[src/rtl/fsm_multi_timeout.sv]
// Array of independent one-hot job-control FSMs (IDLE/BUSY/WAIT/ERROR) with a
// per-channel WAIT timeout, sticky ERROR, and aggregate busy/error status.

module fsm_mt_ch #(
  parameter int TIMEOUT_W = 8,
  parameter int TIMEOUT   = 16
) (
  input  logic       i_clk,
  input  logic       i_rst,
  input  logic       start,
  input  logic       finish,
  input  logic       wait_req,
  input  logic       resume,
  input  logic       clear,
  output logic [3:0] state,
  output logic       timeout
);
  typedef enum logic [3:0] {
    S_IDLE = 4'b0001,
    S_BUSY = 4'b0010,
    S_WAIT = 4'b0100,
    S_ERR  = 4'b1000
  } state_e;

  localparam logic [TIMEOUT_W-1:0] CNT_LAST = TIMEOUT_W'(TIMEOUT - 1);

  // Kept as a plain vector so a corrupted (non-one-hot) value is representable.
  logic [3:0]           state_q;
  state_e               state_d;
  logic [TIMEOUT_W-1:0] cnt_q, cnt_d;
  logic                 tmo_q;

  always_comb begin
    state_d = S_ERR;
    cnt_d   = cnt_q;
    case (state_q)
      S_IDLE: state_d = start ? S_BUSY : S_IDLE;
      S_BUSY: begin
        if (finish)        state_d = S_IDLE;
        else if (wait_req) begin
          state_d = S_WAIT;
          cnt_d   = '0;
        end
        else               state_d = S_BUSY;
      end
      S_WAIT: begin
        // Resume in the last WAIT cycle beats the timeout.
        if (resume)                 state_d = S_BUSY;
        else if (cnt_q == CNT_LAST) state_d = S_ERR;
        else begin
          state_d = S_WAIT;
          cnt_d   = cnt_q + TIMEOUT_W'(1);
        end
      end
      S_ERR:  state_d = clear ? S_IDLE : S_ERR;
      default: begin
        state_d = S_ERR;
        cnt_d   = '0;
      end
    endcase
  end

  always_ff @(posedge i_clk or posedge i_rst) begin
    if (i_rst) begin
      state_q <= S_IDLE;
      cnt_q   <= '0;
      tmo_q   <= 1'b0;
    end else begin
      state_q <= state_d;
      cnt_q   <= cnt_d;
      tmo_q   <= (state_d == S_ERR) && (state_q != S_ERR);
    end
  end

  assign state   = state_q;
  assign timeout = tmo_q;
endmodule

module fsm_multi_timeout #(
  parameter int NUM_CH    = 4,
  parameter int TIMEOUT_W = 8,
  parameter int TIMEOUT   = 16,
  parameter int CNT_W     = $clog2(NUM_CH + 1)
) (
  input  logic                i_clk,
  input  logic                i_rst,
  input  logic [NUM_CH-1:0]   i_start,
  input  logic [NUM_CH-1:0]   i_finish,
  input  logic [NUM_CH-1:0]   i_wait,
  input  logic [NUM_CH-1:0]   i_resume,
  input  logic [NUM_CH-1:0]   i_clear,
  output logic [4*NUM_CH-1:0] o_state,
  output logic [NUM_CH-1:0]   o_timeout,
  output logic                o_err_any,
  output logic [CNT_W-1:0]    o_busy_count
);
  if (NUM_CH < 1 || TIMEOUT < 1 || TIMEOUT > (1 << TIMEOUT_W)) begin : g_param_chk
    $error("fsm_multi_timeout: illegal NUM_CH/TIMEOUT/TIMEOUT_W");
  end

  logic [NUM_CH-1:0] busy, err;

  for (genvar c = 0; c < NUM_CH; c++) begin : g_ch
    fsm_mt_ch #(.TIMEOUT_W(TIMEOUT_W), .TIMEOUT(TIMEOUT)) u_ch (
      .i_clk   (i_clk),
      .i_rst   (i_rst),
      .start   (i_start[c]),
      .finish  (i_finish[c]),
      .wait_req(i_wait[c]),
      .resume  (i_resume[c]),
      .clear   (i_clear[c]),
      .state   (o_state[4*c +: 4]),
      .timeout (o_timeout[c])
    );
    assign busy[c] = o_state[4*c+1];
    assign err[c]  = o_state[4*c+3];
  end

  assign o_err_any = |err;

  always_comb begin
    o_busy_count = '0;
    for (int c = 0; c < NUM_CH; c++)
      o_busy_count = o_busy_count + CNT_W'(busy[c]);
  end
endmodule

[config.mk]
export PLATFORM = ihp-sg13g2
export DESIGN_NAME = fsm_multi_timeout
export DESIGN_NICKNAME = d
export VERILOG_FILES = /design/src/rtl/fsm_multi_timeout.sv
export SDC_FILE = /design/constraint.sdc
export NUM_CORES = 1
export LEC_CHECK = 0
export ABC_AREA = 1
export BUFFER_PORTS_ARGS = -buffer_cell sg13g2_buf_4
export CORE_MARGIN = 35
export CORE_UTILIZATION = 50
export CTS_BUF_LIST = sg13g2_buf_16
export CTS_CLUSTER_DIAMETER = 50
export DETAILED_ROUTE_END_ITERATION = 8
export PLACE_DENSITY_LB_ADDON = 0.05
export SYNTH_ARGS = -nofsm -noshare
export SYNTH_HDL_FRONTEND = slang
export SYNTH_SLANG_ARGS = --single-unit
[constraint.sdc]
create_clock -name i_clk -period 1.85 [get_ports i_clk]
set_clock_uncertainty 0.15 [all_clocks]
set_input_delay 0.2775 -clock i_clk [delete_from_list [all_inputs] [get_ports i_clk]]
set_output_delay 0.2775 -clock i_clk [all_outputs]
set_load 0.01 [all_outputs]
======== Yosys cells after proc, flatten, opt, wreduce, memory -nomap -nowiden ========
Cells that the tools add are included.
Widths: inputs -> output; s select.
storage, ports and cells
  word-level logic and storage cells ...... 128
  register bits after elaboration ......... 52
cells by class
  mux-type cells .......................... 48
  equality and inequality tests ........... 44
  reduce and logical (&&, ||, !) cells .... 13
  bitwise gates (word level) .............. 4
  add/subtract/negate cells ............... 7
operators by type and width
  kind                 number
  $mux 8               16
  $pmux 8 s3           4
  $mux 4               16
  $pmux 4 s4           4
  $add 8x1->8 const B  4
  $eq 4x4->1 const B   8
  $eq 8x4->1 const B   4
  $ne 2x2->1 const B   16
  $reduce_and 5->1     4
  $eq 4x1->1 const B   4
  $eq 4x2->1 const B   4
  $eq 4x3->1 const B   4
  $ne 4x4->1 const B   4
  $mux 3               4
  $mux 2               4
  $reduce_or 2->1      4
  $logic_and 1x1->1    4
  $not 1->1            4
  $reduce_or 4->1      1
  $add 2x1->3          1
  $add 3x1->3          1
  $add 1x1->2          1

======== Depth between registers and ports, before layout ========
Gate-level depths: netlist of run 1.
  depth in word-level cells ............... 6
  mapped depth ............................ 10
  gate-level depth less buffers ........... 10

======== Hierarchy ========
A second synthesis of run 1 with hierarchy kept.
unflattened totals
  cells, all modules ...................... 445
  area, all modules ....................... 6078.2 um2
by module, submodules not included
  module                        cells an instance  area an instance (um2)  times used
  fsm_mt_ch (g_ch[1].u_ch ...)  108                1480.6                  3
  fsm_mt_ch (g_ch[0].u_ch)      105                1491.4                  1
  fsm_multi_timeout             16                 145.2                   1

======== Least setup slack after synthesis of run 1 ========
No wires, ideal clock.
  path kind ............................... flip-flop to output port
  from .................................... reg g_ch[0].u_ch.state_q[1]
  to ...................................... out o_busy_count[1]
  arrival ................................. 0.773 ns
  path slack .............................. 0.649 ns
  stages on the path, launching flop included .. 7
  path through ............................ dfrbpq_1 > nand2_1 > nand2_1 > xnor2_1 > nand2_1 > nor2_1 > a21oi_1
on the way
  cells in the longest elaborated chain, start to end .. 3
RTL lines
  item                    RTL line  source
  from (decl)             28        logic [3:0] state_q;
  from (signal assigned)  69        state_q <= state_d;
  $add 1x1->2             124       o_busy_count = o_busy_count + CNT_W'(busy[c]);
  $add 2x1->3             124
  $add 3x1->3             124
  to (decl)               95        output logic [CNT_W-1:0] o_busy_count
Every way passes these cells.

======== Final worst setup path of run 1 ========
  from .................................... reg g_ch[3].u_ch.state_q[1]
  to ...................................... out o_busy_count[1]
on the way
  cells in the longest elaborated chain, start to end .. 1
RTL lines
  item                    RTL line
  from (decl)             28
  from (signal assigned)  69
  $add 3x1->3             124
Every way passes these cells.

==> results.sh, run 1 <==
export IMPL_status="finished clean"
export IMPL_initial_core_util=0.523
export IMPL_portBuffers=45
export IMPL_layout_cells_non_filler=495
export IMPL_peakVddDrop_mv=5.27
export IMPL_path_delay_family="simple AND/OR/NAND/NOR gates"
export IMPL_setup_ws_ps=362
export IMPL_cts_tree="built"
export IMPL_fin_nets=515
export IMPL_dr_pass1_iters=4
export IMPL_grt_max_degree=9
export IMPL_wl_metal2_um=5130
export IMPL_worstSetupStartpoint="g_ch[3].u_ch.state[1]"
export IMPL_dp_hpwl_um=8490
export IMPL_ant_nets=0
export IMPL_grt_usage=0.0463
export IMPL_design_area_um2=6780
export IMPL_final_util=0.626
export IMPL_dieArea_um2=31100
export IMPL_cp_slowest_cell="dfrbpq_1"
export IMPL_fmax_mhz=672
export IMPL_synthesis_nets=453
export IMPL_place_ws_ps=437
export IMPL_critical_path_max_fanout=6
export IMPL_crit_path_start_kind="register"
export IMPL_grt_overflow_total=0
export IMPL_slowest_delay_ps=250
export IMPL_drv_fanout=0
export IMPL_wl_metal4_um=129
export IMPL_syn_inst=431
export IMPL_die_h_um=176
export IMPL_grt_pass1_vias=2819
export IMPL_yosysSeqAreaShare=0.450
export IMPL_setup_viol_count_final=0
export IMPL_synth_cell_types=26
export IMPL_syn_area_um2=5660
export IMPL_rsz0062_at_grt="false"
export IMPL_clk_latency_ps=160
export IMPL_drt_total_wl_um=10400
export IMPL_critPathKind="reg2out"
export IMPL_cp_arrival_ps=1060
export IMPL_syn2layout_area_growth_pct=19.6
export IMPL_syn_area_per_cell_um2=13.1
export IMPL_postCtsSetupBuffers=0
export IMPL_io_pins=46
export IMPL_ctsResizeCount=0
export IMPL_layout_min_cycle_time_ps=1490
export IMPL_setup_tns_ps=0
export IMPL_grt_pass1_wl_um=16800
export IMPL_fp_coreArea_um2=10800
export IMPL_gp_congestion=0.523
export IMPL_slew_viol_final=0
export IMPL_r2r_start="g_ch[0].u_ch.state[1]"
export IMPL_fill_cells=568
export IMPL_antenna_found_initial=0
export IMPL_fp_dieW_um=176
export IMPL_fin_crit_sh=0.804
export IMPL_cts_htree_levels=3
export IMPL_clockBufferDepth=2
export IMPL_maxCapViolations=0
export IMPL_topRoutingLayerUsed="Metal5"
export IMPL_dr_first_iter_drc_count=148
export IMPL_place_inst=482
export IMPL_numCtsBuffers=9
export IMPL_wl_per_cell_um=21.0
export IMPL_required_ps=1420
export IMPL_viasPerCell=5.54
export IMPL_min_delay_start="i_finish[0]"
export IMPL_crit_chain="nand2_1 -> nand2_1 -> xnor2_1 -> nand2_1 -> nor2_1 -> a21oi_1 -> buf_4"
export IMPL_antennaDiodeCount=0
export IMPL_hold_violations=0
export IMPL_hold_class="in2reg"
export IMPL_cts_root_buffer="buf_16"
export IMPL_crit_top_cell="nand2_1"
export IMPL_rows=27
export IMPL_power_static_leakage_nw=296
export IMPL_yosys_warnings=1
export IMPL_cp_buffers_inverters=1
export IMPL_drive_gt1_frac=0.188
export IMPL_hold_buffers=0
export IMPL_dpl_cell_area_um2=6350
export IMPL_slew_headroom=0.887
export IMPL_n_tap_cell=0
export IMPL_wl_metal3_um=5140
export IMPL_power_density_nw_per_um2=588
export IMPL_synth_seq_cells=52
export IMPL_crit_path_end_kind="output pin"
export IMPL_cts_clk_slew_worst_paths_ps=20
export IMPL_via_count=2744
export IMPL_synth_area_leaders="dfrbpq_1 45%, nand2_1 11%, inv_1 6.2%"
export IMPL_tightestPinTransition_ps=284
export IMPL_yosysTopAreaCell="dfrbpq_1"
export IMPL_drc=0
export IMPL_clock_sinks=52
export IMPL_synth_top_area_share=0.450
-- per-stage QoR --
step,hold slack (ps),power (W)
6_report,124,0.00398
2_1_floorplan,112,0.00258
4_1_cts,113,0.00402
3_3_place_gp,122,0.00296
3_5_place_dp,125,0.00296
5_1_grt,120,0.00420
-- placed cells by master, fill, tap and decap left out, drive strengths merged --
cell | Yosys | routed
nor3 | 19 | 19
dfrbpq | 52 | 52
nand2b | 10 | 10
nand4 | 5 | 5
o21ai | 20 | 20
inv | 72 | 76
nor2b | 11 | 11
a21o | 1 | 1
nand3 | 26 | 26
buf | 6 | 66
nor2 | 58 | 58
xnor2 | 3 | 3
nand2 | 101 | 101
nand3b | 5 | 5
xor2 | 3 | 3
a221oi | 4 | 4
a21oi | 34 | 34
or3 | 1 | 1
-- power breakdown --
part / total (W) / internal [W] / switching [W]
combinational: 0.00109 / 0.000434 / 0.000658
clock: 0.00104 / 0.000713 / 0.000329
sequential: 0.00185 / 0.00176 / 0.0000936
total: 0.00398 / 0.00290 / 0.00108
-- sequential cells by signal (all words and copies together) (netlist names) --
| name | cells |
|---|---|
| g_ch.u_ch.state | 16 |
| g_ch.u_ch.cnt_q | 32 |
| g_ch.u_ch.timeout | 4 |
-- worst paths after layout --
path                       depth (start not counted)  slack (ps)                    end
min in group asynchronous                          2         320  g_ch[0].u_ch.state[1]
max                                                7         360        o_busy_count[1]
min                                                2         120  g_ch[0].u_ch.state[1]
min reg2reg                                        2         130  g_ch[3].u_ch.cnt_q[3]
max in group asynchronous                          4         780  g_ch[1].u_ch.cnt_q[1]
max reg2reg                                        7         450  g_ch[0].u_ch.cnt_q[0]
-- cells by family after synthesis --
logic type             synth area share
XOR/XNOR                         0.0154
AND/OR/NAND/NOR                   0.353
flip-flops                        0.450
AO/OA/AOI/OAI                    0.0990
buffers and inverters            0.0830
-- worst register-to-register path, stage delays in order, from the launching register on --
cell,delay [ps]
dfrbpq_1,240
nand2_1,120
nor3_1,190
nor2_2,90
nand3_1,150
buf_1,210
nand2_1,80
o21ai_1,40
-- layout make-up --
type                            count  area (um^2)  area share
Sequential cell                    52         2550       0.376
Clock inverter                      4         21.8     0.00321
Inverter                           72          408      0.0602
Clock buffer                        9          408      0.0602
Timing Repair Buffer               57          744       0.110
Multi-Input combinational cell    301         2650       0.391
-- layer usage --
layer	up-vias	track usage
Metal5	-	0
Metal4	2	0
Metal3	30	0.0832
Metal2	1181	0.104
Metal1	1531	-
-- synth_stat cells --
library cell and count:
a21o_1 1, a21oi_1 34, a221oi_1 4, buf_1 4
buf_2 1, buf_8 1, dfrbpq_1 52, inv_1 65
inv_2 6, inv_4 1, nand2_1 88, nand2_2 13
nand2b_1 10, nand3_1 26, nand3b_1 5, nand4_1 5
nor2_1 47, nor2_2 11, nor2b_1 7, nor2b_2 4
nor3_1 17, nor3_2 2, o21ai_1 20, or3_1 1
xnor2_1 3, xor2_1 3
No activity file was read; power rests on OpenSTA's default activity.
==> run 2, diff against run 1 <==
Settings changed: ABC_AREA 1 to 0.
Clock period 1.85 ns to 1.5 ns, I/O delays scaled along.
==> run 2 against run 1 <==
  * Sequential share of layout area shrank 1.7 points
  * Power up 24%
  * Non-clock buffer count increased by 25
==> results.sh, run 2 <==
export IMPL_status="finished clean"
export IMPL_portBuffers=45
export IMPL_gp_congestion=0.501
export IMPL_fp_dieW_um=180
export IMPL_synth_seq_cells=52
export IMPL_cts_root_buffer="buf_16"
export IMPL_dp_hpwl_um=9020
export IMPL_metal3_usage=0.0757
export IMPL_fp_coreArea_um2=11600
export IMPL_peakVddDrop_mv=8.82
export IMPL_crit_path_start_kind="register"
export IMPL_critical_path_max_fanout=7
export IMPL_final_common_cell="dfrbpq_1"
export IMPL_layout_min_cycle_time_ps=1380
export IMPL_r2r_slack_ps=120
export IMPL_rsz0062_at_grt="false"
export IMPL_slew_viol_final=0
export IMPL_synth_cell_types=37
export IMPL_required_ps=1120
export IMPL_crit_path_end_kind="output pin"
export IMPL_grt_max_degree=9
export IMPL_hold_buffers=0
export IMPL_synth_top_area_share=0.419
export IMPL_worstSetupStartpoint="g_ch[0].u_ch.state[1]"
export IMPL_largest_reg_flops=32
export IMPL_clock_sinks=52
export IMPL_initial_core_util=0.522
export IMPL_fill_cells=620
export IMPL_wl_per_cell_um=24.0
export IMPL_r2r_end="g_ch[1].u_ch.cnt_q[4]"
export IMPL_cts_tree="built"
export IMPL_antenna_found_initial=0
export IMPL_n_tap_cell=0
export IMPL_ant_nets=0
export IMPL_dpl_cell_area_um2=6660
export IMPL_synthesis_nets=430
export IMPL_numCtsBuffers=9
export IMPL_dieArea_um2=32500
export IMPL_layout_cells_non_filler=476
export IMPL_synthMostInstantiatedCell="dfrbpq_1"
export IMPL_synth_top_flop_cell="dfrbpq_1"
export IMPL_via_count=2990
export IMPL_yosys_warnings=1
export IMPL_fin_nets=496
export IMPL_metal2_usage=0.122
export IMPL_largest_register="g_ch.u_ch.cnt_q"
export IMPL_syn_inst=408
export IMPL_die_h_um=180
export IMPL_fmax_mhz=723
export IMPL_synth_area_leaders="dfrbpq_1 42%, o21ai_1 7.2%, a21o_1 3.3%"
export IMPL_syn2layout_area_growth_pct=16.8
export IMPL_cp_arrival_ps=1010
export IMPL_use_metal4=0
export IMPL_yosysTopAreaCell="dfrbpq_1"
export IMPL_layout_common_cells="52 x dfrbpq_1, 48 x o21ai_1, 45 x buf_4"
export IMPL_p_int_w=0.00367
export IMPL_drt_total_wl_um=11400
export IMPL_grt_usage=0.0483
export IMPL_power_share_clock=0.261
export IMPL_cts_clk_slew_worst_paths_ps=20
export IMPL_setup_tns_ps=0
export IMPL_setup_worst_path_end="o_busy_count[1]"
export IMPL_busiest_layer="Metal2"
export IMPL_grt_pass1_wl_um=18900
export IMPL_cts_htree_levels=3
export IMPL_dr_pass1_iters=4
export IMPL_hold_violations=0
export IMPL_power_density_nw_per_um2=697
export IMPL_r2r_start="g_ch[1].u_ch.cnt_q[1]"
export IMPL_power_static_leakage_nw=328
export IMPL_hold_class="in2reg"
export IMPL_io_pins=46
export IMPL_slew_headroom=0.894
export IMPL_viasPerCell=6.28
export IMPL_grt_overflow_total=0
export IMPL_setup_viol_count_final=0
export IMPL_switching_share=0.257
export IMPL_place_inst=463
export IMPL_clockBufferDepth=2
export IMPL_clk_latency_ps=160
export IMPL_ff2ff_path_depth=6
export IMPL_critPathKind="reg2out"
export IMPL_ctsResizeCount=0
export IMPL_tightestPinTransition_ps=266
export IMPL_drc=0
export IMPL_rows=28
export IMPL_syn_area_um2=6070
export IMPL_antennaDiodeCount=0
export IMPL_design_area_um2=7090
export IMPL_drv_fanout=0
export IMPL_grt_pass1_vias=3058
export IMPL_syn_area_per_cell_um2=14.9
export IMPL_drive_gt1_frac=0.139
export IMPL_dr_first_iter_drc_count=131
export IMPL_fin_crit_sh=0.922
export IMPL_yosysSeqAreaShare=0.419
export IMPL_synth_cells_most_frequent="52 x dfrbpq_1, 48 x o21ai_1, 29 x inv_1"
export IMPL_pwr_share_comb=0.281
export IMPL_postCtsSetupBuffers=0
export IMPL_p_seq_frac=0.458
export IMPL_maxCapViolations=0
export IMPL_switching_power_w=0.00127
[run 2: changes by cell type after synthesis, moves of 15 or more]
| cell | change |
|---|---|
| nand2_1 | -67 |
| inv_1 | -36 |
| o21ai_1 | +28 |
| nor2_1 | -20 |
| a21o_1 | +15 |
| a21oi_1 | -15 |
| a22oi_1 | +15 |
[run 2: power by group through the flow]
stage	Sequential, W	Clock, W	Combinational, W
after CTS	0.00226	0.00131	0.00140
after floorplan	0.00223	0	0.00111
after detailed placement	0.00228	0	0.00140
after global routing	0.00228	0.00136	0.00156
final	0.00226	0.00129	0.00139
after global placement	0.00228	0	0.00139
[run 2: how the worst min path moves through the flow]
stage                          startpoint  slack [ps]               endpoint  cells after the start
detailed placement  g_ch[0].u_ch.cnt_q[3]         150  g_ch[0].u_ch.cnt_q[3]                      2
CTS                             i_wait[2]          80  g_ch[2].u_ch.state[2]                      3
global placement    g_ch[3].u_ch.cnt_q[3]         150  g_ch[3].u_ch.cnt_q[3]                      2
finish                          i_wait[2]         100  g_ch[2].u_ch.state[2]                      3
global route                    i_wait[2]          90  g_ch[2].u_ch.state[2]                      3
floorplan           g_ch[0].u_ch.cnt_q[3]         120  g_ch[0].u_ch.cnt_q[3]                      2
[run 2: cell type report]
type | instances | area [um^2] | area share
multi-input cells | 299 | 3000 | 0.424
flip-flops and latches | 52 | 2550 | 0.359
repair buffers | 82 | 942 | 0.133
clock buffers | 9 | 408 | 0.0576
inverters | 30 | 169 | 0.0238
clock inverters | 4 | 21.8 | 0.00307
[run 2: critical path, cell delays in order (launching register included)]
cell,delay (ps)
dfrbpq_1,250
buf_1,160
a21o_1,130
a21oi_1,70
nor3_1,110
buf_4,130
[run 2: through the flow]
stage	hold WS (ps)	total power, W	setup WS (ps)	utilization
detailed placement	150	0.00367	163	0.573
floorplan	122	0.00334	6.97	-
global route	91.2	0.00520	19.6	0.610
finish	95.4	0.00494	117	0.610
CTS	80.1	0.00498	82.6	0.610
global placement	151	0.00366	208	0.573
[run 2: cell families after synthesis]
family                 synth area share
AO/OA/AOI/OAI                     0.167
XOR/XNOR                         0.0119
buffers and inverters            0.0860
flip-flops                        0.419
multiplexers                     0.0209
AND/OR/NAND/NOR                   0.294
[run 2: metal layers]
layer   wire [um]  vias to the layer above
Metal2       6320                     1340
Metal5          0                        -
Metal3       4940                       37
Metal4        152                        0
Metal1          -                     1613
==> run 3, diff against run 2 <==
Settings changed: GPL_TIMING_DRIVEN set to 0.
==> run 3 against run 2 <==
  * Critical path depth rose by 1
  * Cell count rose by 5.7%
  * Count of clock-buffer cells in the layout did not move
  * Critical endpoint unchanged
  * Highest routed layer is now Metal5
==> results.sh, run 3 (synthesized netlist as in run 2, its figures left out) <==
export IMPL_status="finished clean"
export IMPL_numCtsBuffers=9
export IMPL_slew_viol_final=0
export IMPL_cts_clk_slew_worst_paths_ps=20
export IMPL_ant_nets=0
export IMPL_critPathKind="reg2out"
export IMPL_rows=28
export IMPL_via_count=3163
export IMPL_fmax_mhz=710
export IMPL_grt_max_degree=9
export IMPL_cp_buffers_inverters=3
export IMPL_grt_pass1_vias=3108
export IMPL_layout_min_cycle_time_ps=1410
export IMPL_slew_headroom=0.884
export IMPL_place_ws_ps=-188
export IMPL_largest_reg_flops=32
export IMPL_fill_cells=600
export IMPL_dieArea_um2=32500
export IMPL_path_delay_family="buffers and inverters"
export IMPL_wl_metal2_um=6880
export IMPL_dr_first_iter_drc_count=241
export IMPL_critical_path_max_fanout=8
export IMPL_wl_metal3_um=5050
export IMPL_cp_slowest_cell="dfrbpq_2"
export IMPL_design_area_um2=7560
export IMPL_hold_class="in2reg"
export IMPL_largest_register="g_ch.u_ch.cnt_q"
export IMPL_drc=0
export IMPL_grt_pass1_wl_um=19500
export IMPL_wl_metal4_um=348
export IMPL_seq_area_um2=2560
export IMPL_grt_usage=0.0492
export IMPL_dpl_cell_area_um2=6940
export IMPL_fin_crit_sh=0.939
export IMPL_antennaDiodeCount=0
export IMPL_topRoutingLayerUsed="Metal5"
export IMPL_drive_gt1_frac=0.211
export IMPL_gp_congestion=0.496
export IMPL_slowest_delay_ps=210
export IMPL_grt_overflow_total=0
export IMPL_setup_viol_count_final=0
export IMPL_required_ps=1120
export IMPL_maxCapViolations=0
export IMPL_fp_dieW_um=180
export IMPL_crit_top_cell="buf_4"
export IMPL_cts_root_buffer="buf_16"
export IMPL_final_common_cell="buf_4"
export IMPL_peakVddDrop_mv=8.92
export IMPL_setup_ws_ps=92.1
export IMPL_die_h_um=180
export IMPL_antenna_found_initial=0
export IMPL_drt_total_wl_um=12300
export IMPL_crit_chain="buf_1 -> buf_4 -> a21o_1 -> a21oi_1 -> nor3_2 -> buf_4"
export IMPL_multiInputGateArea_um2=3040
export IMPL_setup_tns_ps=0
export IMPL_syn2layout_area_growth_pct=24.5
export IMPL_power_density_nw_per_um2=706
export IMPL_n_tap_cell=0
export IMPL_cp_arrival_ps=1030
export IMPL_portBuffers=45
export IMPL_clockBufferDepth=2
export IMPL_fin_nets=523
export IMPL_cts_tree="built"
export IMPL_hold_buffers=0
export IMPL_io_pins=46
export IMPL_drv_fanout=0
export IMPL_dp_hpwl_um=9520
export IMPL_power_static_leakage_nw=305
export IMPL_initial_core_util=0.522
export IMPL_tightestPinTransition_ps=290
export IMPL_clock_sinks=52
export IMPL_wl_per_cell_um=24.4
export IMPL_dr_pass1_iters=4
export IMPL_fp_coreArea_um2=11600
export IMPL_clk_latency_ps=160
export IMPL_viasPerCell=6.29
export IMPL_crit_path_start_kind="register"
export IMPL_cts_htree_levels=3
export IMPL_crit_path_end_kind="output pin"
export IMPL_layout_common_cells="56 x buf_4, 48 x o21ai_1, 47 x dfrbpq_1"
export IMPL_hold_violations=0
export IMPL_total_power_w=0.00534
## run 3: cell count changes in the layout (fill, tap and decap cells not counted), sizes merged
cell	change
buf	+27
## run 3: where the power goes
group / switching, W / total [W] / internal [W]
combinational: 0.000866 / 0.00184 / 0.000971
sequential: 0.0000801 / 0.00222 / 0.00214
clock: 0.000404 / 0.00128 / 0.000880
## run 3: per-stage QoR
stage | hold WS [ps] | instances | util
floorplan | 122 | 408 | -
global placement | 142 | 453 | 0.578
detailed placement | 153 | 482 | 0.596
CTS | 66.2 | 496 | 0.636
global route | 57.7 | 503 | 0.650
finish | 71.1 | 503 | 0.650
## run 3: path summary, 6_finish.rpt
| check | startpoint | slack [ps] | depth (start not counted) | end |
|---|---|---|---|---|
| worst max-delay path | g_ch[0].u_ch.state[1] | 90 | 6 | o_busy_count[1] |
| worst min-delay path | i_wait[0] | 70 | 2 | g_ch[0].u_ch.state[1] |
| worst max register to register | g_ch[3].u_ch.state[3] | 90 | 9 | g_ch[3].u_ch.cnt_q[0] |
| worst min register to register | g_ch[2].u_ch.cnt_q[3] | 160 | 1 | g_ch[2].u_ch.cnt_q[3] |
| max in group asynchronous | i_rst | 590 | 4 | g_ch[1].u_ch.timeout |
| min in group asynchronous | i_rst | 290 | 3 | g_ch[3].u_ch.cnt_q[7] |
## run 3: cell type report
cell class	instances	area share
clock inverters	4	0.00288
plain buffers	27	0.0468
clock buffers	9	0.0540
multi-input cells	299	0.402
inverters	30	0.0223
flip-flops and latches	52	0.338
repair buffers	82	0.134
## run 3: worst register-to-register path, delay by kind of cell (launching register included)
family,cells,stage delay (ps)
simple gates,2,250
compound gates,2,130
mux,1,160
buf+inv,4,410
flops,1,200
## run 3: metal layers
metal / global-route usage / vias to the layer above
Metal1: - / 1668
Metal2: 0.129 / 1424
Metal3: 0.0736 / 69
Metal4: 0 / 2
Metal5: 0 / -
## run 3: timing repair
item,4_1_cts,5_1_grt
endpoints found under the setup margin,19,37
resized for setup,12,25
pin swaps,2,6
setup buffers,1,7
